**src/rtl/fp16_dot_pe.sv**
```systemverilog
// rtl/fp16_dot_pe.sv - streaming binary16 multiply-accumulate dot-product PE

// Combinational binary16 multiply.
// Denormal inputs are treated as zero and underflow flushes to signed zero.
// Rounding is round-to-nearest-even, and overflow gives a signed infinity.
module fp16_mul (
  input  logic [15:0] a,
  input  logic [15:0] b,
  output logic [15:0] y
);
  logic        a_nan, b_nan, a_inf, b_inf, a_zero, b_zero, sy, rnd;
  logic [21:0] p;
  logic [10:0] m;
  logic [6:0]  e_raw;
  logic [4:0]  e_m1;
  logic [14:0] mag;

  assign a_nan  = (&a[14:10]) && (|a[9:0]);
  assign b_nan  = (&b[14:10]) && (|b[9:0]);
  assign a_inf  = (&a[14:10]) && !(|a[9:0]);
  assign b_inf  = (&b[14:10]) && !(|b[9:0]);
  assign a_zero = (a[14:10] == 5'd0);
  assign b_zero = (b[14:10] == 5'd0);

  // Significand product, normalise by at most one place, round, then select the special cases
  always_comb begin
    sy    = a[15] ^ b[15];
    p     = {11'd0, 1'b1, a[9:0]} * {11'd0, 1'b1, b[9:0]};
    e_raw = {2'b00, a[14:10]} + {2'b00, b[14:10]} + {6'd0, p[21]};
    if (p[21]) begin
      m   = p[21:11];
      rnd = p[10] & ((|p[9:0]) | p[11]);
    end else begin
      m   = p[20:10];
      rnd = p[9] & ((|p[8:0]) | p[10]);
    end
    // exponent field minus one; the hidden bit of m adds the one back, and a
    // rounding carry ripples into the exponent (up to infinity) for free
    e_m1 = e_raw[4:0] + 5'd16;
    mag  = {e_m1, 10'd0} + {4'd0, m} + {14'd0, rnd};
    if (a_nan || b_nan || (a_inf && b_zero) || (b_inf && a_zero))
      y = 16'h7E00;
    else if (a_inf || b_inf)
      y = {sy, 5'h1F, 10'd0};
    else if (a_zero || b_zero)
      y = {sy, 15'd0};
    else if (e_raw >= 7'd46)
      y = {sy, 5'h1F, 10'd0};
    else if (e_raw <= 7'd15)
      y = {sy, 15'd0};
    else
      y = {sy, mag};
  end
endmodule

// Combinational binary16 add.
// Operands are aligned using three guard bits, and the sum is rounded to nearest-even.
// Exact cancellation gives +0. Denormal inputs and results are treated as zero.
module fp16_add (
  input  logic [15:0] a,
  input  logic [15:0] b,
  output logic [15:0] y
);
  function automatic logic [3:0] lzc14(input logic [13:0] v);
    logic [3:0] r;
    logic       f;
    r = 4'd0;
    f = 1'b0;
    for (int i = 13; i >= 0; i--) begin
      if (!f) begin
        if (v[i]) f = 1'b1;
        else r = r + 4'd1;
      end
    end
    return r;
  endfunction

  logic        a_nan, b_nan, a_inf, b_inf, a_zero, b_zero;
  logic        swap, sl, ss, rnd;
  logic [4:0]  el, es, d, e_m1;
  logic [9:0]  ml, ms;
  logic [13:0] lg, sm, n;
  logic [27:0] sh;
  logic [14:0] sum, mag;
  logic [3:0]  lz;
  logic [6:0]  e;
  logic [10:0] m;

  assign a_nan  = (&a[14:10]) && (|a[9:0]);
  assign b_nan  = (&b[14:10]) && (|b[9:0]);
  assign a_inf  = (&a[14:10]) && !(|a[9:0]);
  assign b_inf  = (&b[14:10]) && !(|b[9:0]);
  assign a_zero = (a[14:10] == 5'd0);
  assign b_zero = (b[14:10] == 5'd0);

  // Order by magnitude, align the smaller operand with sticky, add or subtract, normalise, round
  always_comb begin
    sh   = 28'd0;
    swap = b[14:0] > a[14:0];
    {sl, el, ml} = swap ? b : a;
    {ss, es, ms} = swap ? a : b;
    d  = el - es;
    lg = {1'b1, ml, 3'b000};
    if (d > 5'd13) begin
      sm = 14'd1;
    end else begin
      sh = {1'b1, ms, 3'b000, 14'd0} >> d;
      sm = sh[27:14] | {13'd0, |sh[13:0]};
    end
    sum = (sl == ss) ? ({1'b0, lg} + {1'b0, sm}) : ({1'b0, lg} - {1'b0, sm});
    lz  = lzc14(sum[13:0]);
    if (sum[14]) begin
      n = {sum[14:2], |sum[1:0]};
      e = {2'b00, el} + 7'd1;
    end else begin
      n = sum[13:0] << lz;
      e = {2'b00, el} - {3'b000, lz};
    end
    m    = n[13:3];
    rnd  = n[2] & ((|n[1:0]) | n[3]);
    e_m1 = e[4:0] - 5'd1;
    mag  = {e_m1, 10'd0} + {4'd0, m} + {14'd0, rnd};
    if (a_nan || b_nan || (a_inf && b_inf && (a[15] != b[15])))
      y = 16'h7E00;
    else if (a_inf)
      y = a;
    else if (b_inf)
      y = b;
    else if (a_zero && b_zero)
      y = {a[15] & b[15], 15'd0};
    else if (a_zero)
      y = b;
    else if (b_zero)
      y = a;
    else if (sum == 15'd0)
      y = 16'h0000;
    else if (!sum[14] && ({1'b0, lz} >= el))
      y = {sl, 15'd0};
    else if (e >= 7'd31)
      y = {sl, 5'h1F, 10'd0};
    else
      y = {sl, mag};
  end
endmodule

// Dot-product PE.
// Products are registered, then accumulated one edge later. A vector ends with
// one DRAIN cycle that folds in the last product, and the result is then held
// in DONE until the consumer takes it.
module fp16_dot_pe #(
  parameter int DATA_WIDTH = 16,
  parameter int MAX_LEN    = 64,
  parameter int LEN_W      = 7
) (
  input  logic                  clk,
  input  logic                  rstn,
  input  logic                  clear,
  input  logic [LEN_W-1:0]      cfg_len,
  input  logic                  in_valid,
  output logic                  in_ready,
  input  logic [DATA_WIDTH-1:0] float_a,
  input  logic [DATA_WIDTH-1:0] float_b,
  output logic                  out_valid,
  input  logic                  out_ready,
  output logic [DATA_WIDTH-1:0] result,
  output logic                  busy
);
  typedef enum logic [1:0] {ACCUM, DRAIN, DONE} state_t;

  localparam logic [LEN_W-1:0] MAX_L = LEN_W'(MAX_LEN);

  state_t                state;
  logic [DATA_WIDTH-1:0] acc, prod_r, mul_y, add_y;
  logic                  prod_v, hs, last;
  logic [LEN_W-1:0]      count, count_nxt, len_r, cfg_sat, eff_len;

  fp16_mul u_mul (.a(float_a), .b(float_b), .y(mul_y));
  fp16_add u_add (.a(prod_r),  .b(acc),     .y(add_y));

  // A zero or oversize length selects the maximum. The first pair of a vector
  // uses the freshly sampled length, so a one-pair vector ends on that pair.
  assign cfg_sat   = ((cfg_len == '0) || (cfg_len > MAX_L)) ? MAX_L : cfg_len;
  assign eff_len   = (count == '0) ? cfg_sat : len_r;
  assign count_nxt = count + LEN_W'(1);
  assign in_ready  = (state == ACCUM) && !clear && (count < len_r);
  assign hs        = in_valid && in_ready;
  assign last      = hs && (count_nxt == eff_len);
  assign out_valid = (state == DONE);
  assign result    = acc;
  assign busy      = (count != '0) || (state != ACCUM);

  // Control FSM: accept pairs, drain the final product, hold the result until consumed
  always_ff @(posedge clk or negedge rstn) begin
    if (!rstn) begin
      state  <= ACCUM;
      count  <= '0;
      len_r  <= MAX_L;
      prod_v <= 1'b0;
      prod_r <= '0;
    end else if (clear) begin
      state  <= ACCUM;
      count  <= '0;
      prod_v <= 1'b0;
    end else begin
      case (state)
        ACCUM: begin
          prod_v <= hs;
          if (hs) begin
            prod_r <= mul_y;
            count  <= count_nxt;
            if (count == '0) len_r <= cfg_sat;
            if (last) state <= DRAIN;
          end
        end
        DRAIN: begin
          prod_v <= 1'b0;
          state  <= DONE;
        end
        DONE: begin
          prod_v <= 1'b0;
          if (out_ready) begin
            count <= '0;
            state <= ACCUM;
          end
        end
        default: state <= ACCUM;
      endcase
    end
  end

  // Accumulator: starts each vector from +0 and folds in every registered product
  always_ff @(posedge clk or negedge rstn) begin
    if (!rstn)
      acc <= '0;
    else if (clear)
      acc <= '0;
    else if ((state == DONE) && out_ready)
      acc <= '0;
    else if (prod_v)
      acc <= add_y;
  end
endmodule

```
**config.mk**
```make
export PLATFORM = ihp-sg13g2
export DESIGN_NAME = fp16_dot_pe
export DESIGN_NICKNAME = d
export VERILOG_FILES = /design/src/rtl/fp16_dot_pe.sv
export SDC_FILE = /design/constraint.sdc
export NUM_CORES = 1
export LEC_CHECK = 0
export BUFFER_PORTS_ARGS = -buffer_cell sg13g2_buf_2
export CAP_MARGIN = 40
export CORE_MARGIN = 17
export CORE_UTILIZATION = 50
export DETAILED_ROUTE_END_ITERATION = 10
export PLACE_DENSITY = 0.78
export REMOVE_ABC_BUFFERS = 1
export SETUP_SLACK_MARGIN = 0.1
export SYNTH_ARGS = -nofsm -noshare
export SYNTH_HDL_FRONTEND = slang
export SYNTH_SLANG_ARGS = --single-unit
```
**constraint.sdc**
```tcl
create_clock -name clk -period 4.9 [get_ports clk]
set_clock_uncertainty 0.15 [all_clocks]
set_input_delay 0.735 -clock clk [delete_from_list [all_inputs] [get_ports clk]]
set_output_delay 0.735 -clock clk [all_outputs]
set_load 0.02 [all_outputs]
```
Yosys cells after proc, flatten, opt, wreduce, memory -nomap -nowiden
Index checks and enable logic that the tools add are counted.
{"block": "word_totals", "register_bits": 49, "latch_bits": 0, "ramBits": 0, "mem_bits_ro": 0, "in_bits": 44, "elab_cells": 219, "n_memories": 0}
{"block": "classes", "add_sub_neg": 27, "n_mul": 1, "n_div": 0, "magnitude_cmp": 8, "n_eq_ne": 10, "shift": 2, "muxes": 90, "n_bitwise": 10, "reduce_logical": 65}
{"op": "$mux 16", "count": 13}
{"op": "$mux 15", "count": 7}
{"op": "$mux 4", "count": 26}
{"op": "$reduce_or 10->1", "count": 5}
{"op": "$add 4x1->4 const B", "count": 12}
{"op": "$mux 7", "count": 6}
{"op": "$add 15x1->15", "count": 2}
{"op": "$add 15x11->15", "count": 2}
{"op": "$mux 1", "count": 28}
{"op": "$mux 14", "count": 2}
{"op": "$shr 28x5->28", "count": 1}
{"op": "$mul 11x11->22", "count": 1}
{"op": "$logic_not 5->1", "count": 4}
{"op": "$reduce_and 5->1", "count": 4}
{"op": "$logic_and 1x1->1", "count": 19}
{"op": "$add 14x14->15", "count": 1}
{"op": "$gt 15x15->1", "count": 1}
{"op": "$logic_not 15->1", "count": 1}
{"op": "$sub 14x14->15", "count": 1}
{"op": "$logic_not 7->1", "count": 2}
{"op": "$or 14x1->14", "count": 1}
{"op": "$pmux 7 s2", "count": 1}
{"op": "$reduce_or 14->1", "count": 1}
{"op": "$shl 14x4->14", "count": 1}
{"op": "other kinds (42)", "count": 71}

Longest topological paths before layout
Gate-level depths: netlist (run 1).
{"block": "depth", "word_depth": 67, "mapped_depth": 42}

Cells and area by module
From an unflattened synthesis (run 1), not the netlist that was laid out.
{"block": "hier_totals", "cells_unflattened": 2967, "hier_area_um2": 31822.5}
{"mod": "fp16_mul", "instances": 1, "cells_per_inst": 1497, "area_per_inst_um2": 15070.3, "seq_area_each_um2": 0.0}
{"mod": "fp16_add", "instances": 1, "cells_per_inst": 1210, "area_per_inst_um2": 12071.2, "seq_area_each_um2": 0.0}
{"mod": "fp16_dot_pe", "instances": 1, "cells_per_inst": 260, "area_per_inst_um2": 4681.0, "seq_area_each_um2": 2400.5}

Worst setup path before layout (run 1)
OpenSTA, ideal clock, no wires.
{"block": "synth_path", "kind": "input to register", "startpoint": "input port float_b[5]", "endpoint": "register prod_r[13]", "setup_ps": 129, "arrival_ps": 4851, "slack_ps": -229, "stages": 35, "cell_sequence": "buf_1 buf_4 nand2_1 xnor2_1 xnor2_1 xor2_1 xor2_1 xor2_1 xnor2_1 mux2_1 buf_2 a221oi_1 nor3_1 a21oi_1 and4_1 buf_1 a221oi_1 a221oi_1 xnor2_1 and4_1 buf_1 and2_1 buf_1 and2_1 buf_2 nand2_1 nor4_1 buf_2 nor3_1 or4_1 a221oi_1 o21ai_1 xnor2_1 nand2_1 a22oi_1"}
{"block": "synth_between", "elab_chain_len": 11}
{"element": "start, declared", "line_no": "162", "text": "input logic [DATA_WIDTH-1:0] float_b,"}
{"element": "branches (longest 10 deep; another with $mul 11x11->22)"}
{"element": "$mux 16 *", "line_no": "41", "text": "if (a_nan || b_nan || (a_inf && b_zero) || (b_inf && a_zero))"}
{"element": "end signal, assigned", "line_no": "209", "text": "prod_r <= mul_y;"}
{"element": "end, declared", "line_no": "173", "text": "logic [DATA_WIDTH-1:0] acc, prod_r, mul_y, add_y;"}
Every way passes the cells marked *.
A chain may end at the register's enable or synchronous reset.

Worst setup path after layout (run 1)
{"block": "layout_path", "startpoint": "register acc[12], in the netlist result[12]", "endpoint": "register acc[0], in the netlist result[0]"}
{"block": "layout_between", "elab_chain_len": 67}
{"element": "start, declared", "line_no": "173"}
{"element": "start signal, assigned", "line_no": "240", "text": "acc <= add_y;"}
{"element": "branches (longest 67 deep; another with $gt 15x15->1)"}
Parallel ways; which one is timed is not known. The select of a mux whose other input is x is not followed.

==> run_results.csv, run 1 <==
group,metric,value,unit
status,outcome,"complete, but fails checks",
status,violations,"setup timing",
detailed_routing,post_drt_wl_per_cell,23.9,um
detailed_routing,postRouteAntennaNets,0,
worst_hold_path,min_from,"len_r[3]",
synthesis,synth_top_area_share,9.39,%
detailed_routing,first_pass_iters,5,
run,cap_viol_max_count,0,
clocking,clk_latency,0.17,ns
clocking,clk_path_buf_depth,2,
setup_path,crit_path_end_kind,"flip-flop",
detailed_routing,wl_metal3,32.1,mm
global_routing,grt_start_max_net_pins,9,
global_routing,grt_pass1_wl,126,mm
detailed_routing,first_iter_violations,2185,
layout,insertedDiodeCount,0,
sta,fmax,189,MHz
die,pin_count,63,
synthesis,synth.yosys.seq_area_share,8.34,%
clocking,numClockSinks,49,
global_routing,grt_pass1_vias,20800,
setup_path,worstPathRequired,4.81,ns
sta,worstMarginPinSlew,0.552,ns
detailed_routing,drc,0,
sta,setup_viol,23,
placed_design,dp_slack,-0.278,ns
layout,drive_gt1_share,11.9,%
placed_design,gp_congestion,0.562,
clocking,tritoncts,"done",
sta,min_period,5.29,ns
synthesis,synth_cells,2729,
global_routing,grtUsageTotal,13.1,%
die,start_util,51.3,%
clocking,cts_root_buffer,"buf_8",
sta,drv_fanout,0,
synthesis,synth.avg_cell_area,10.6,um2
placed_design,place_hpwl,62.4,mm
sta,rsz0062_at_grt,"yes",
detailed_routing,wl_metal2,38.2,mm
detailed_routing,vias_per_cell,6.76,
synthesis,ys_types,36,
layout,area_growth,24.9,%
setup_path,r2r-start,"result[12]",
die,n_tap_cell,0,
setup_path,startpoint,"result[12]",
setup_path,start_kind,"flip-flop",
die,chipWidth,274,um
sta,finalMaxSlewViolations,0,
synthesis,netlist_area,0.0288,mm2
setup_path,arrival,5.20,ns
sta,whs,0.182,ns
synthesis,synth.area.top_cells,"o21ai_1 (9.4%), xnor2_1 (9.1%), dfrbpq_1 (8.3%)",
synthesis,ys_ff_latch,49,
clocking,cts_buffers,9,
placed_design,portBuffers,62,
sta,hold_viol_final,0,
detailed_routing,wirelength,83.0,mm
synthesis,synthFlopType,"dfrbpq_1",
global_routing,gr-total-overflow,0,
die,row_count,62,
layout,finalNetCount,3514,
layout,fillers,2880,
setup_path,max_stage_delay,0.24,ns
global_routing,antenna_found_initial,0,
synthesis,yosysTopAreaCell,"o21ai_1",
setup_path,critPathSlowestCell,"a221oi_1",
synthesis,yosysWarnings,1,
die,die_height,274,um
die,die_area,0.0751,mm2
sta,finalCritPeriodShare,108,%
detailed_routing,dr_wl_metal4,12.5,mm
setup_path,cp_max_fo,4,
detailed_routing,vias,23500,
sta,timing.final.ws_setup,-0.390,ns
setup_path,cpMostUsedCell,"buf_1",
worst_hold_path,hold_class,"flip-flop to flip-flop",
clocking,h-tree-depth,3,
sta,slew_headroom,78.0,%
setup_path,path_class,"flip-flop to flip-flop",
clocking,clkTransAtPathRegs,0.03,ns
die,core-area,0.0561,mm2
[flip-flops by register name (all words and copies together) (netlist names)]
signal  flops
state       2
len_r       7
count       7
prod_r     16
result     16
prod_v      1
[critical path: cells and delay by family, from the launching register on]
family | cells | cell delay [ns]
flip-flops | 1 | 0.19
AND/OR/NAND/NOR | 12 | 1.56
XOR/XNOR | 1 | 0.12
AO/OA/AOI/OAI | 10 | 1.30
buffers and inverters | 22 | 1.85
[Yosys cell counts, types with 64 or more instances]
cell type	instances
o21ai_1	298
xnor2_1	181
inv_1	85
a21o_1	81
nand2_1	325
buf_1	236
a22oi_1	79
a21oi_1	208
buf_2	90
a221oi_1	91
nand3_1	78
and2_1	80
nor2_1	231
xor2_1	64
nand2b_1	74
nor3_1	78
[final cells by class]
| cell class | instances | area (um2) | share of cell area, % |
|---|---|---|---|
| clock buffer | 9 | 212 | 0.590 |
| sequential | 49 | 2410 | 6.71 |
| clock inverter | 7 | 38.1 | 0.106 |
| timing repair buffer | 1097 | 9530 | 26.5 |
| multi-input combinational | 2228 | 23300 | 64.8 |
| inverter | 85 | 464 | 1.29 |
[through the flow]
stage	instance area [um2]	cells	util, %	TNS (ns)
after global placement	32600	3255	58.1	-0.759
after detailed placement	32600	3255	58.1	-3.48
after global routing	36000	3475	64.1	-12.56
after CTS	34400	3387	61.2	0
final	36000	3475	64.1	-6.31
after floorplan	25600	2362	-	-13.69
[cells by family (layout without fill, tap and decap cells)]
kind of cell    Yosys count  count (layout)  synth area share, %
compound gates          762             762                 27.3
xor+xnor                245             245                 12.3
buf+inv                 452            1198                 12.7
flops                    49              49                 8.34
mux                      56              56                 3.87
simple gates           1165            1165                 35.4
[repair_timing]
action / in CTS / in global routing
setup buffers: 116 / 88
setup endpoints to repair: 20 / 30
gates resized for setup: 117 / 168
pin swaps: 137 / 190
hold buffers: 0 / 0
[per-layer routing]
layer   track usage [%]  part of all wire [%]
Metal3             18.2                    39
Metal4             1.67                    15
Metal5                0                  0.28
Metal2             34.4                    46
[cell usage in the layout, fill, tap and decap left out, types with 17 or more instances in the layout]
master	netlist	final
a21o_1	81	77
o21ai_1	298	298
buf_8	7	52
a21oi_1	208	167
nor3_1	78	65
buf_4	34	20
nand3_1	78	78
dfrbpq_1	49	41
and4_1	25	24
nand2b_1	74	72
and2_1	80	75
a22oi_1	79	79
nand2_1	325	305
buf_1	236	837
a21oi_2	5	46
nand2_2	1	21
or2_1	52	52
nor2_1	231	211
nor2_2	3	23
xnor2_1	181	181
buf_2	90	187
nor4_1	28	23
xor2_1	64	64
nand3b_1	17	17
nor2b_1	53	48
or3_1	21	21
and3_1	22	22
a221oi_1	91	91
mux2_1	51	49
nand4_1	57	57
inv_1	85	91
[final timing paths]
kind | to | slack, ns | cells past startpoint
min in group asynchronous | count[4] | 0.63 | 1
min reg2reg | len_r[3] | 0.18 | 2
max reg2reg | result[0] | -0.39 | 45
min | len_r[3] | 0.18 | 2
max | result[0] | -0.39 | 45
max in group asynchronous | result[1] | 3.00 | 5
Power of run 1 is not shown: default switching activity piles up to over one toggle a cycle in this logic, so the estimate is an artifact.
==> run 2, diff against run 1 <==
Settings changed: SETUP_SLACK_MARGIN 0.1 to 0.2.
==> run 2 against run 1 <==
The run still ends with setup timing unresolved; critical endpoint unchanged; global-route usage about the same; sequential share of layout area about the same; setup slack worse by 0.023 ns; critical path depth down 1.
==> run_results.csv, run 2 (synthesis results as in run 1) <==
group,metric,value,unit
die,die_area,0.0751,mm2
clocking,cts_root_buffer,"buf_8",
setup_path,cpMostUsedCell,"buf_1",
detailed_routing,first_iter_violations,2087,
global_routing,grtUsageTotal,13.1,%
die,row_count,62,
global_routing,grt_start_max_net_pins,9,
layout,finalNetCount,3515,
sta,min_period,5.31,ns
setup_path,worstPathRequired,4.81,ns
sta,hold_viol_final,0,
sta,finalCritPeriodShare,108,%
setup_path,cp_max_fo,4,
setup_path,max_stage_delay,0.25,ns
layout,layout.cells.most_common,"buf_1",
setup_path,crit_path_end_kind,"flip-flop",
status,outcome,"complete, but fails checks",
worst_hold_path,hold_class,"flip-flop to flip-flop",
clocking,clk_latency,0.18,ns
die,core-area,0.0561,mm2
die,start_util,51.3,%
die,pin_count,63,
setup_path,startpoint,"result[12]",
layout,final_cell_area,0.0358,mm2
global_routing,grt_pass1_vias,20800,
global_routing,antenna_found_initial,0,
sta,setup_viol,23,
detailed_routing,postRouteAntennaNets,0,
worst_hold_path,min_from,"len_r[3]",
global_routing,grt_pass1_wl,126,mm
sta,finalMaxSlewViolations,0,
layout,insertedDiodeCount,0,
setup_path,r2r-start,"result[12]",
detailed_routing,wl_metal3,32.2,mm
status,violations,"setup timing",
placed_design,portBuffers,62,
setup_path,path_class,"flip-flop to flip-flop",
detailed_routing,wirelength,82.7,mm
global_routing,gr-total-overflow,0,
sta,fmax,188,MHz
clocking,h-tree-depth,3,
die,die_height,274,um
sta,drv_fanout,0,
sta,rsz0062_at_grt,"yes",
clocking,tritoncts,"done",
placed_design,dp_slack,-0.278,ns
sta,worstMarginPinSlew,0.561,ns
layout,fillers,2885,
detailed_routing,drc,0,
detailed_routing,vias_per_cell,6.75,
die,chipWidth,274,um
layout,post-route-util,63.8,%
placed_design,place_hpwl,62.4,mm
layout,multi_input_area,0.0233,mm2
detailed_routing,dr_wl_metal4,11.9,mm
layout,seq_area,0.00241,mm2
run,cap_viol_max_count,0,
clocking,clkTransAtPathRegs,0.03,ns
layout,layout_common_cells,"buf_1 (844), nand2_1 (305), o21ai_1 (298)",
detailed_routing,post_drt_wl_per_cell,23.8,um
die,n_tap_cell,0,
setup_path,path_buf_inv,21,
sta,setup_tns,-5.89,ns
setup_path,critPathSlowestCell,"mux4_1",
setup_path,rr_worst_depth,44,
setup_path,arrival,5.22,ns
layout,drive_gt1_share,11.6,%
clocking,numClockSinks,49,
clocking,clk_path_buf_depth,2,
clocking,cts_buffers,9,
worst_hold_path,whs_path_depth,2,
clocking,postCtsHoldBufs,0,
sta,timing.final.ws_setup,-0.412,ns
sta,slew_headroom,77.6,%
layout,area_growth,24.4,%
setup_path,start_kind,"flip-flop",
setup_path,critical-path-top-delay-family,"buffers and inverters",
setup_path,path_depth,44,
detailed_routing,vias,23500,
detailed_routing,wl_metal2,38.4,mm
detailed_routing,first_pass_iters,5,
placed_design,placed_cell_area,0.0326,mm2
placed_design,gp_congestion,0.562,
==> run 2: worst register-to-register path: cells and delay by family (launching register included) <==
kind	cells	stage delay (ns)
mux	2	0.42
buf+inv	21	1.74
xor+xnor	1	0.12
flops	1	0.19
compound gates	11	1.39
simple gates	9	1.19
==> run 2: stage by stage <==
stage / std cells / hold WS (ns)
final: 3476 / 0.182
after global routing: 3476 / 0.205
after CTS: 3389 / 0.183
after detailed placement: 3255 / 0.175
after global placement: 3255 / 0.155
after floorplan: 2362 / 0.141
==> run 2: layer usage <==
layer,track usage (%),share of wire [%],vias to the layer above
Metal4,1.71,14,41
Metal2,34.5,46,10600
Metal5,0,0.28,-
Metal3,18.2,39,1926
Metal1,-,-,10900
==> run 2: worst paths after layout <==
| path | to | slack (ns) |
|---|---|---|
| worst min-delay path | len_r[3] | 0.18 |
| min in group asynchronous | count[4] | 0.63 |
| worst max register to register | result[0] | -0.41 |
| max in group asynchronous | result[0] | 3.00 |
| worst min register to register | len_r[3] | 0.18 |
| worst max-delay path | result[0] | -0.41 |
==> run 2: layout make-up <==
class | count | share of cell area [%]
clock inverters | 7 | 0.106
repair buffers | 1098 | 26.3
multi-input cells | 2228 | 65.0
inverters | 85 | 1.30
clock buffers | 9 | 0.592
flip-flops and latches | 49 | 6.74
==> run 2: timing repair <==
item | in CTS | in global routing
pin swaps | 142 | 191
endpoints found under the setup margin | 29 | 30
gates resized for setup | 124 | 149
setup buffers | 118 | 87
Power of run 2 is left out for the same reason.
==> run 3, diff against run 2 <==
--- a/config.mk
+++ b/config.mk
@@ -12,3 +12,3 @@
 export DETAILED_ROUTE_END_ITERATION = 10
-export PLACE_DENSITY = 0.78
+export PLACE_DENSITY = 0.75
 export REMOVE_ABC_BUFFERS = 1
==> constraint.sdc (replaced) <==
create_clock -name clk -period 6 [get_ports clk]
set_clock_uncertainty 0.15 [all_clocks]
set_input_delay 0.3 -clock clk [delete_from_list [all_inputs] [get_ports clk]]
set_output_delay 0.3 -clock clk [all_outputs]
set_load 0.02 [all_outputs]
==> run 3 against run 2 <==
The run now ends clean; clock-buffer cell count did not move; first-iteration DRC count fell by 22%; largest cell class unchanged; die area unchanged; hold slack got worse by 0.031 ns; via count shrank 17%; sequential share of layout area grew 1.7 points; non-clock buffer count is 756 lower; cell count decreased by 22%; critical path depth fell by 13; sequential cell count unchanged; core utilization shrank 13 points.
==> run_results.csv, run 3 (synthesis results as in run 1) <==
group,metric,value,unit
setup_path,startpoint,"prod_r[9]",
placed_design,placed_cell_area,0.0277,mm2
die,chipWidth,274,um
worst_hold_path,min_from,"clear",
die,core-area,0.0561,mm2
setup_path,start_kind,"flip-flop",
detailed_routing,first_pass_iters,5,
layout,area_growth,-0.775,%
setup_path,path_buf_inv,7,
layout,final_cell_area,0.0286,mm2
die,die_area,0.0751,mm2
setup_path,arrival,5.54,ns
detailed_routing,post_drt_wl_per_cell,25.0,um
sta,min_period,5.64,ns
sta,setup_viol,0,
worst_hold_path,whs_path_depth,2,
detailed_routing,postRouteAntennaNets,0,
sta,hold_viol_final,0,
setup_path,crit_path_end_kind,"flip-flop",
layout,layout_common_cells,"nand2_1 (324), o21ai_1 (298), buf_1 (253)",
clocking,numClockSinks,49,
setup_path,max_stage_delay,0.37,ns
layout,multi_input_area,0.0228,mm2
detailed_routing,vias,19400,
global_routing,grt_pass1_vias,17400,
sta,worstMarginPinSlew,0.474,ns
clocking,h-tree-depth,3,
die,die_height,274,um
layout,drive_gt1_share,4.60,%
setup_path,critical-path-top-delay-family,"simple AND/OR/NAND/NOR gates",
clocking,clk_path_buf_depth,2,
sta,fmax,177,MHz
clocking,clkTransAtPathRegs,0.03,ns
global_routing,grt_pass1_wl,107,mm
clocking,clk_latency,0.17,ns
detailed_routing,wl_metal2,32.4,mm
setup_path,rr_worst_depth,31,
die,start_util,51.3,%
run,cap_viol_max_count,0,
global_routing,gr-total-overflow,0,
detailed_routing,drc,0,
detailed_routing,wirelength,67.9,mm
setup_path,path_class,"flip-flop to flip-flop",
global_routing,grtUsageTotal,11.1,%
layout,insertedDiodeCount,0,
sta,finalMaxSlewViolations,0,
setup_path,worstPathRequired,5.90,ns
detailed_routing,first_iter_violations,1633,
die,pin_count,63,
setup_path,critPathSlowestCell,"a221oi_1",
die,n_tap_cell,0,
layout,finalNetCount,2759,
clocking,postCtsHoldBufs,0,
placed_design,portBuffers,62,
setup_path,cp_max_fo,8,
clocking,tritoncts,"done",
placed_design,gp_congestion,0.553,
setup_path,path_depth,31,
layout,seq_area,0.00240,mm2
sta,slew_headroom,81.1,%
detailed_routing,vias_per_cell,7.13,
status,outcome,"complete, no violations",
sta,drv_fanout,0,
detailed_routing,dr_wl_metal4,6.30,mm
die,row_count,62,
sta,rsz0062_at_grt,"yes",
setup_path,r2r-start,"prod_r[9]",
sta,whs,0.150,ns
placed_design,place_hpwl,55.6,mm
layout,layout.cells.most_common,"nand2_1",
sta,finalCritPeriodShare,94.1,%
detailed_routing,wl_metal3,29.1,mm
worst_hold_path,hold_class,"input port to flip-flop",
clocking,cts_root_buffer,"buf_8",
layout,fillers,3480,
global_routing,grt_start_max_net_pins,9,
global_routing,antenna_found_initial,0,
clocking,cts_buffers,9,
run 3: cell types whose count changed in the layout (fill, tap and decap cells not counted), sizes merged:
cell	before	now
buf	1107	351
run 3: repair_timing:
action                     in CTS  in global routing
gates resized for setup         1                 16
pin swaps                       0                 35
setup buffers                   0                 68
setup endpoints to repair       1                 27
run 3: worst register-to-register path, delay by kind of cell (launching register included):
kind                      cells  stage delay [ns]
AOI/OAI and AO/OA             8             1.42
buffers and inverters         7             1.07
and+or+nand+nor              13             1.98
muxes                         2             0.43
DFF                           1             0.23
xor gates and xnor gates      1             0.25
run 3: final cells by class:
type | instances | area share, %
clock buffers | 9 | 0.743
flip-flops and latches | 49 | 8.40
inverters | 85 | 1.62
multi-input cells | 2228 | 79.8
clock inverters | 7 | 0.133
repair buffers | 342 | 9.29
run 3: per-stage QoR:
step                setup slack (ns)  instances  util (%)  TNS, ns
CTS                            0.290       2652      49.9        0
floorplan                    -0.0461       2362         -  -0.0802
detailed placement           -0.0782       2636      49.4  -0.0782
global placement               0.172       2636      49.4        0
global route                   0.106       2720      50.9        0
finish                         0.356       2720      50.9        0
run 3: worst paths after layout:
kind | endpoint | slack (ns)
max in group asynchronous | result[6] | 4.65
worst max register to register | result[0] | 0.36
worst min-delay path | state[1] | 0.15
min in group asynchronous | len_r[6] | 0.23
worst max-delay path | result[0] | 0.36
worst min register to register | prod_v | 0.17
run 3: per-layer routing:
metal / GRT usage (%) / share of wire [%]
Metal4: 0.771 / 9.3
Metal2: 27.8 / 48
Metal5: 0 / 0.15
Metal3: 17.0 / 43
Power of run 3 is left out for the same reason.
